## config.mk

```make
export PLATFORM = asap7
export DESIGN_NAME = cordic_hyp_sequencer
export DESIGN_NICKNAME = d
export VERILOG_FILES = /design/src/rtl/cordic_pkg.sv /design/src/rtl/cordic_hyp_sequencer.sv
export SDC_FILE = /design/constraint.sdc
export NUM_CORES = 1
export LEC_CHECK = 0
export BUFFER_PORTS_ARGS = -buffer_cell BUFx2_ASAP7_75t_R
export CAP_MARGIN = 10
export CORE_MARGIN = 1.5
export CORE_UTILIZATION = 45
export CORNER = WC
export CTS_CLUSTER_DIAMETER = 5
export DETAILED_ROUTE_END_ITERATION = 7
export GPL_TIMING_DRIVEN = 0
export HOLD_SLACK_MARGIN = 10.0
export MAX_ROUTING_LAYER = M5
export PLACE_DENSITY = 0.66
export SLEW_MARGIN = 20
export SYNTH_ARGS = -nofsm -noshare
export SYNTH_HDL_FRONTEND = slang
export SYNTH_SLANG_ARGS = --single-unit
```

## constraint.sdc

```tcl
# times in ps, capacitances in fF
create_clock -name clk -period 600 [get_ports clk]
set_clock_uncertainty 15 [all_clocks]
set_input_delay 30 -clock clk [delete_from_list [all_inputs] [get_ports clk]]
set_output_delay 30 -clock clk [all_outputs]
set_load 2 [all_outputs]
```

## src/rtl/cordic_pkg.sv

```systemverilog
// -----------------------------------------------------------------------------
// cordic_pkg
// Shared types and constants for the BF16 hyperbolic CORDIC iteration
// sequencer (Softmax exp path, Vector Engine).
//   state_t      : sequencer states IDLE / NEG / POS / DONE
//   IDX_W        : width of the signed iteration index
//   FIRST_REP    : first hyperbolic repeat index; later ones follow k -> 3k+1
//   total_steps  : number of issued steps for a given (neg, last) pair, used
//                  for step_last generation and for sizing by the datapath
// -----------------------------------------------------------------------------
package cordic_pkg;

   typedef enum logic [1:0] {
      IDLE = 2'd0,
      NEG  = 2'd1,
      POS  = 2'd2,
      DONE = 2'd3
   } state_t;

   localparam int IDX_W     = 8;
   localparam int FIRST_REP = 4;

   // Steps = expanded-range steps + positive indices + one extra issue for
   // every repeat index (4, 13, 40, ...) that is not beyond the last index.
   // Eight candidates reach far past the largest legal last index.
   function automatic int total_steps(input int neg, input int last);
      int n_rep;
      int k;
      n_rep = 0;
      k     = FIRST_REP;
      for (int i = 0; i < 8; i++) begin
         if (k <= last) begin
            n_rep = n_rep + 1;
            k     = 3 * k + 1;
         end
      end
      return neg + last + n_rep;
   endfunction

endpackage

```

## src/rtl/cordic_hyp_sequencer.sv

```systemverilog
// -----------------------------------------------------------------------------
// cordic_hyp_sequencer
// Emits, per operation, the ordered stream of hyperbolic CORDIC iteration
// indices over a valid/ready handshake so a multi-cycle BF16 add/sub datapath
// can stall it. step_idx feeds the atanh table index and the shift amount.
//
// Optional feature macro: CORDIC_EXT_RANGE_EN
//   defined   : expanded-range indices -(NEG_ITERS-1)..0 are issued first
//   undefined : expanded range compiled out; sequences start at index 1
//
// Ports
//   clk         in   clock
//   rst         in   synchronous active-high reset
//   start       in   begin a sequence (accepted only in IDLE)
//   abort       in   cancel the current sequence (wins over start/handshake)
//   busy        out  high from the cycle after start through the DONE cycle
//   done        out  one-cycle pulse after the last step handshake
//   step_valid  out  step_idx / flags valid
//   step_ready  in   datapath consumed the step
//   step_idx    out  signed iteration index
//   step_rep    out  this issue is the repeat of a repeat index
//   step_first  out  first step of the sequence
//   step_last   out  final step of the sequence
//   step_cnt    out  zero-based ordinal of the current step
// -----------------------------------------------------------------------------
module cordic_hyp_sequencer
   import cordic_pkg::*;
#(
   parameter int NEG_ITERS = 6,
   parameter int LAST_IDX  = 13,
   parameter int CNT_W     = 6
) (
   input  logic                    clk,
   input  logic                    rst,
   input  logic                    start,
   input  logic                    abort,
   output logic                    busy,
   output logic                    done,
   output logic                    step_valid,
   input  logic                    step_ready,
   output logic signed [IDX_W-1:0] step_idx,
   output logic                    step_rep,
   output logic                    step_first,
   output logic                    step_last,
   output logic [CNT_W-1:0]        step_cnt
);

`ifdef CORDIC_EXT_RANGE_EN
   localparam int NEG_EFF = NEG_ITERS;
`else
   // Expanded range is compiled out; NEG_ITERS is kept only so the parameter
   // list is identical in both builds.
   localparam int NEG_EFF = NEG_ITERS * 0;
`endif

   localparam int                      TOTAL    = total_steps(NEG_EFF, LAST_IDX);
   localparam logic [CNT_W-1:0]        LAST_CNT = CNT_W'(TOTAL - 1);
   localparam logic [CNT_W-1:0]        CNT_ONE  = CNT_W'(1);
   localparam logic signed [IDX_W-1:0] IDX_ONE  = IDX_W'(1);
   localparam logic signed [IDX_W-1:0] REP_INIT = IDX_W'(FIRST_REP);

   state_t                    r_state,    w_state;
   logic signed [IDX_W-1:0]   r_idx,      w_idx;
   logic signed [IDX_W-1:0]   r_next_rep, w_next_rep;
   logic                      r_rep,      w_rep;
   logic                      r_first,    w_first;
   logic                      r_last,     w_last;
   logic [CNT_W-1:0]          r_cnt,      w_cnt;
   logic                      r_valid,    w_valid;
   logic                      r_busy,     w_busy;
   logic                      r_done,     w_done;
   logic                      w_hs;

   assign w_hs = r_valid & step_ready;

   always_comb begin
      w_state    = r_state;
      w_idx      = r_idx;
      w_next_rep = r_next_rep;
      w_rep      = r_rep;
      w_first    = r_first;
      w_last     = r_last;
      w_cnt      = r_cnt;
      w_valid    = r_valid;
      w_busy     = r_busy;
      w_done     = 1'b0;

      case (r_state)
         IDLE: begin
            if (start && !abort) begin
               w_valid    = 1'b1;
               w_busy     = 1'b1;
               w_first    = 1'b1;
               w_rep      = 1'b0;
               w_cnt      = '0;
               w_next_rep = REP_INIT;
`ifdef CORDIC_EXT_RANGE_EN
               if (NEG_EFF > 0) begin
                  w_state = NEG;
                  w_idx   = IDX_W'(1 - NEG_EFF);
               end else begin
                  w_state = POS;
                  w_idx   = IDX_ONE;
               end
`else
               w_state = POS;
               w_idx   = IDX_ONE;
`endif
               // A one-step sequence is first and last at once.
               w_last = (LAST_CNT == '0);
            end
         end

`ifdef CORDIC_EXT_RANGE_EN
         NEG: begin
            if (w_hs) begin
               w_cnt   = r_cnt + CNT_ONE;
               w_first = 1'b0;
               if (r_idx == '0) begin
                  w_state = POS;
                  w_idx   = IDX_ONE;
               end else begin
                  w_idx = r_idx + IDX_ONE;
               end
               w_last = (w_cnt == LAST_CNT);
            end
         end
`endif

         POS: begin
            if (w_hs) begin
               w_cnt = r_cnt + CNT_ONE;
               if (r_last) begin
                  w_state = DONE;
                  w_valid = 1'b0;
                  w_done  = 1'b1;
                  w_first = 1'b0;
                  w_last  = 1'b0;
                  w_rep   = 1'b0;
               end else begin
                  w_first = 1'b0;
                  if (r_idx == r_next_rep && !r_rep) begin
                     // Hyperbolic convergence needs this index issued twice.
                     w_rep = 1'b1;
                  end else if (r_rep) begin
                     // Repeat consumed: next repeat index is 3k+1.
                     w_next_rep = (r_next_rep <<< 1) + r_next_rep + IDX_ONE;
                     w_idx      = r_idx + IDX_ONE;
                     w_rep      = 1'b0;
                  end else begin
                     w_idx = r_idx + IDX_ONE;
                  end
                  // Step count reaching TOTAL-1 is exactly the issue with
                  // idx==LAST_IDX that has no repeat following it.
                  w_last = (w_cnt == LAST_CNT);
               end
            end
         end

         DONE: begin
            w_state = IDLE;
            w_busy  = 1'b0;
         end

         default: begin
            w_state = IDLE;
            w_valid = 1'b0;
            w_busy  = 1'b0;
         end
      endcase

      // Abort outranks any handshake or completion in the same cycle.
      if (abort && r_state != IDLE) begin
         w_state    = IDLE;
         w_idx      = '0;
         w_next_rep = REP_INIT;
         w_rep      = 1'b0;
         w_first    = 1'b0;
         w_last     = 1'b0;
         w_cnt      = '0;
         w_valid    = 1'b0;
         w_busy     = 1'b0;
         w_done     = 1'b0;
      end
   end

   always_ff @(posedge clk) begin
      if (rst) begin
         r_state    <= IDLE;
         r_idx      <= '0;
         r_next_rep <= REP_INIT;
         r_rep      <= 1'b0;
         r_first    <= 1'b0;
         r_last     <= 1'b0;
         r_cnt      <= '0;
         r_valid    <= 1'b0;
         r_busy     <= 1'b0;
         r_done     <= 1'b0;
      end else begin
         r_state    <= w_state;
         r_idx      <= w_idx;
         r_next_rep <= w_next_rep;
         r_rep      <= w_rep;
         r_first    <= w_first;
         r_last     <= w_last;
         r_cnt      <= w_cnt;
         r_valid    <= w_valid;
         r_busy     <= w_busy;
         r_done     <= w_done;
      end
   end

   assign busy       = r_busy;
   assign done       = r_done;
   assign step_valid = r_valid;
   assign step_idx   = r_idx;
   assign step_rep   = r_rep;
   assign step_first = r_first;
   assign step_last  = r_last;
   assign step_cnt   = r_cnt;

endmodule
```

==> results.md, run 1 <==
- Outcome: complete, no violations
- Setup tns final: 0 ps
- RSZ-0062 raised after global routing: false
- Min Tclk post-route: 523 ps
- Vias per inst: 6.65
- Power Internal: 81.2 uW
- # clock sinks: 30
- Clk pwr share: 41.7%
- Async SR Flop Fraction: 0%
- Slowest CP cell: DFFHQNx1
- Max Cap Violations: 0
- Achievable clock frequency: 1.91 GHz
- Switching Fraction: 24.5%
- Post-CTS setup repair buffer count: 0
- Synth area leaders: DFFHQNx1 (32%), AND3x1 (5.8%), AO21x1 (5.8%), OA21x2 (4.9%), XNOR2x2 (4.8%)
- Synth Register Bits: 30
- Starting DRT DRC Count: 31
- Share of the synthesized area in the top cell type: 32.4%
- Die height: 10.7 um
- R2r setup slk: 77 ps
- Final setup violating endpoints: 0
- Worst path cell trace: INVx4 -> AND4x1 -> BUFx6f -> OAI22x1 -> AOI21x1 -> AND5x1 -> OA21x2
- WP data arrival: 564 ps
- Clock slew at reported path FFs: 53 ps
- Register area share after synthesis: 32.4%
- Num rows: 28
- Final WS setup: 77.3 ps
- Setup CP Type: flip-flop to flip-flop
- Gr ovfl total: 0
- Top-count cell post-synth: DFFHQNx1
- Post-synthesis cell count: 223
- Clock buffer depth: 2
- Crit. End Element: flip-flop
- Starting Density: 46.2%
- Post-DP HPWL: 400 um
- Total core area: 58.4 um2
- Delay-heaviest family, CP: compound AO/OA/AOI/OAI gates
- Synth top cells by count: DFFHQNx1 (30), INVx1 (28), AND3x1 (18), AO21x1 (18), OA21x2 (13)
- CP bufs+invs: 2
- Number of global-route vias before repair: 1922
- Largest net degree at the start of global routing: 11
- Lkg Pwr: 445 nW
- Drt pass-1 iters: 2
- Fin. max-slew vios: 0
- CP startpoint kind: flip-flop
- Placed Area: 30.3 um2
- I/O pin total: 25
- Top_reg_cell synth: DFFHQNx1
- Worst EP required: 642 ps
- H-tree depth: 2
- YS warnings: 1
- Post-synth top area cell: DFFHQNx1
- DR WL/cell: 1.66 um
- Tot GR Track Use: 7.60%
- Post-Syn Nets: 229
- Design Area, Final: 31.8 um2
- Drt drc: 0
- Clk root buf: BUFx2
- Nets@finish: 265
- Final wirelength: 525 um
- M2 wire length: 235 um
- Peak supply drop: 0.949 mV
- Period Utilization, post-route: 87.1%
- WL M4: 36 um
- Max stage delay on crit path: 118 ps
- CP max FO: 10
- GP Congestion: 0.597
- HP Class: input pin to flip-flop
- Post-place setup slack: 86.1 ps
- DR WL M3: 234 um
- Share of layout cells above drive strength 1: 38.5%
- Yosys cell types: 35
- Psw: 26.4 uW
- Sequential power share: 44.9%
- Total number of vias: 2102
- Area grow syn2layout: 18.1%
- Syn Area/Cell: 0.121 um2
- Total die area: 115 um2
- Power share of the combinational group: 13.4%
- Skew-Pair Late Insertion Delay: 78 ps
- Pwr Density: 3390 mW/mm2
- Fin cells: 316
- Placed Cells: 303
- Worst-Margin Slew: 148 ps
- Cts repair resizes: 0
- Mapped Area: 27.0 um2
- First-pass GRT wire length: 857 um
- Remaining antenna violation count: 0
- Port Buffers: 24
- Fillers: 334
- CTS tree: done
- DIE WIDTH: 10.7 um
- Fin. Hold Viols: 0
- Diode count: 0
- Slew HR: 53.7%
- Cts bufs inserted: 5
-- worst reg2reg max path, stage delays in order (launching register included) --
cell and delay, ps:
DFFHQNx1 118, INVx4 32, AND4x1 54, BUFx6f 35
OAI22x1 43, AOI21x1 90, AND5x1 81, OA21x2 34
-- repair_timing --
item | 4_1_cts | 5_1_grt
hold buffers | 5 | 0
endpoints found under the setup margin | 0 | 0
hold endpoints to repair | 4 | 0
-- stage by stage --
stage                     utilization [%]  hold WS (ps)  total power [mW]
final                                54.5          14.0             0.108
after global routing                 54.5          13.2             0.110
after CTS                            54.5          12.4             0.109
after detailed placement             52.0          42.9            0.0646
after global placement               52.0          44.0            0.0646
after floorplan                         -          11.5            0.0618
-- metal layers --
layer	part of all wire [%]	vias to the layer above	GRT usage [%]
M1	-	846	-
M2	45	1158	12.9
M3	45	82	11.1
M4	6.9	16	2.32
M5	3.6	0	2.18
M6	0	0	-
M7	0	-	-
-- cell usage in the layout, fill, tap and decap left out, types with 2 or more instances in the layout --
cell type   n
AND4x1      6
OA211x2     6
OAI21x1     6
AOI211x1    2
AOI21x1     9
OR2x2       3
INVx2       2
AND3x1     18
NOR2x1      5
DFFHQNx1   30
AO21x1     18
OR4x1       9
OA21x2     13
BUFx2      45
NAND2x1    10
OR5x1       5
BUFx4f      3
XNOR2x2     8
INVx1      28
OR3x1       6
AND2x2     12
-- kinds of logic after synthesis --
logic type	after synthesis	synth area share, %
AOI/OAI and AO/OA	62	26.0
buffers and inverters	47	10.3
DFF	30	32.4
xor gates and xnor gates	8	4.76
adders and majority gates	1	0.757
and+or+nand+nor	75	25.8
-- power groups by stage --
stage               Combinational [mW]  Clock (mW)  Sequential (mW)
floorplan                       0.0113           0           0.0504
global placement                0.0140           0           0.0505
detailed placement              0.0140           0           0.0506
CTS                             0.0145      0.0455           0.0485
global route                    0.0153      0.0466           0.0486
finish                          0.0144      0.0451           0.0485
-- final timing paths --
kind                                                   end                      from  cells past startpoint
worst max-delay path            r_next_rep[3]$_SDFFE_PP0P_   r_state[1]$_SDFFE_PP0P_                      7
worst min-delay path               r_state[0]$_SDFFE_PP0P_                     abort                      4
worst max register to register  r_next_rep[3]$_SDFFE_PP0P_   r_state[1]$_SDFFE_PP0P_                      7
worst min register to register    step_idx[5]$_SDFFE_PP0P_  step_idx[5]$_SDFFE_PP0P_                      1
-- cell type report --
| class | count | area [um2] | area share, % |
|---|---|---|---|
| tap | 56 | 1.63 | 5.13 |
| sequential | 30 | 8.75 | 27.5 |
| multi-input combinational | 146 | 15.4 | 48.5 |
| inverter | 32 | 1.50 | 4.72 |
| clock buffer | 8 | 1.12 | 3.53 |
| buffer | 15 | 1.27 | 3.99 |
| timing repair buffer | 29 | 2.11 | 6.64 |
-- state kept, by name, indices dropped and copies added, names as in the netlist --
register / cells
r_next_rep: 8
step_rep: 1
done: 1
step_first: 1
step_cnt: 6
step_idx: 8
busy: 1
step_valid: 1
step_last: 1
r_state: 2
(Power assumes the default switching activity.)
==> run 2: changes to the inputs <==
Settings changed: PLACE_DENSITY 0.66 to 0.72.
==> run 2 against run 1 <==
Net effect: final cell count decreased by 0.32%; worst hold slack better by 3.8 ps; cell area shrank 1.1%; sequential share of layout area rose by 0.31 points; die area did not move; maximum frequency rose by 0.26%; wire length shrank 0.95%; count of clock-buffer cells in the layout shrank 1; critical path type unchanged; largest power group unchanged.
==> results.md, run 2 (same netlist as run 1, synthesis figures left out) <==
- Largest net degree at the start of global routing: 11
- Remaining antenna violation count: 0
- Achievable clock frequency: 1.92 GHz
- Drt drc: 0
- I/O pin total: 25
- Post-place setup slack: 90.3 ps
- CTS tree: done
- Sequential power share: 50.2%
- Starting DRT DRC Count: 47
- Period Utilization, post-route: 86.9%
- H-tree depth: 2
- Psw: 24.9 uW
- Share of layout cells above drive strength 1: 38.2%
- Die height: 10.7 um
- RSZ-0062 raised after global routing: false
- Clk pwr share: 34.8%
- Clock slew at reported path FFs: 47 ps
- Num rows: 28
- HP Class: input pin to flip-flop
- Tot GR Track Use: 7.47%
- Most frequent cells in the layout: BUFx2 (45), DFFHQNx1 (30), INVx1 (28), AND3x1 (18), AO21x1 (18)
- DR WL/cell: 1.65 um
- Total number of vias: 2034
- Min Hold Slack: 17.8 ps
- Final wirelength: 520 um
- Max Cap Violations: 0
- Total die area: 115 um2
- Port Buffers: 24
- Worst-Margin Slew: 152 ps
- Cts repair resizes: 0
- Diode count: 0
- Total core area: 58.4 um2
- Worst EP required: 641 ps
- Clk root buf: BUFx2
- Register area: 8.75 um2
- Commonest non-fill, non-tap cell in the layout: BUFx2
- Slew HR: 52.6%
- R2r setup slk: 79 ps
- GP Congestion: 0.585
- Pwr Density: 3070 mW/mm2
- Gr ovfl total: 0
- Number of global-route vias before repair: 1929
- Fillers: 336
- Post-DP HPWL: 399 um
- Final setup violating endpoints: 0
- Outcome: complete, no violations
- Final WS setup: 78.7 ps
- Min Tclk post-route: 521 ps
- Switching Fraction: 25.8%
- Power share of the combinational group: 14.9%
- Power Total: 96.6 uW
- Vias per inst: 6.46
- WP data arrival: 562 ps
- Starting Density: 46.2%
- First-pass GRT wire length: 853 um
- # clock sinks: 30
- Utilization after layout: 53.9%
- Crit. End Element: flip-flop
- Power Internal: 71.3 uW
- Nets@finish: 265
- Drt pass-1 iters: 3
- Cts bufs inserted: 5
- Fin. max-slew vios: 0
- CP max FO: 10
- CP startpoint kind: flip-flop
- DIE WIDTH: 10.7 um
- Skew-Pair Late Insertion Delay: 75 ps
- Post-CTS setup repair buffer count: 0
- Setup tns final: 0 ps
- Clock buffer depth: 2
- Fin. Hold Viols: 0
- Multi-input logic area: 15.4 um2
- Lkg Pwr: 437 nW
- Setup CP Type: flip-flop to flip-flop
- Peak supply drop: 0.827 mV
- Area grow syn2layout: 16.8%
run 2: routing by layer:
| metal | part of all wire, % | global-route usage, % | routed length, um | vias to the layer above |
|---|---|---|---|---|
| M7 | 0 | - | 0 | - |
| M6 | 0 | - | 0 | 0 |
| M5 | 4.8 | 2.32 | 25 | 0 |
| M4 | 6.3 | 2.10 | 33 | 21 |
| M3 | 48 | 11.3 | 249 | 80 |
| M2 | 41 | 12.3 | 211 | 1088 |
| M1 | - | - | - | 845 |
run 2: final timing paths:
kind,to,startpoint,cells after the start
worst max-delay path,r_next_rep[3]$_SDFFE_PP0P_,r_state[1]$_SDFFE_PP0P_,7
worst min-delay path,step_idx[0]$_SDFFE_PP0P_,abort,4
worst max register to register,r_next_rep[3]$_SDFFE_PP0P_,r_state[1]$_SDFFE_PP0P_,7
worst min register to register,step_cnt[5]$_SDFFE_PP0P_,step_cnt[5]$_SDFFE_PP0P_,2
run 2: through the flow:
step                      area (um2)  cells
final                           31.5    315
after global routing            31.5    315
after CTS                       31.5    315
after detailed placement        30.3    303
after global placement          30.3    303
after floorplan                 27.0    223
run 2: power groups by stage:
| stage | Combinational [mW] | Sequential, mW | Clock (mW) |
|---|---|---|---|
| after floorplan | 0.0113 | 0.0504 | 0 |
| after global placement | 0.0139 | 0.0505 | 0 |
| after detailed placement | 0.0140 | 0.0505 | 0 |
| after CTS | 0.0145 | 0.0485 | 0.0336 |
| after global routing | 0.0152 | 0.0486 | 0.0350 |
| final | 0.0144 | 0.0485 | 0.0337 |
run 2: worst max-delay path: stages (launching register included):
cell and delay, ps:
DFFHQNx1 115, INVx4 31, AND4x1 53, BUFx6f 35, OAI22x1 42, AOI21x1 91
AND5x1 81, OA21x2 35
run 2: repair_timing:
action	CTS	global route
endpoints found under the hold margin	4	0
hold buffers	5	0
setup endpoints to repair	0	0
run 2: area by class of cell:
cell class / count / area share, %
Timing Repair Buffer: 29 / 6.72
Multi-Input combinational cell: 146 / 49.1
Sequential cell: 30 / 27.8
Inverter: 32 / 4.77
Tap cell: 56 / 5.19
Buffer: 15 / 4.03
Clock buffer: 7 / 2.45
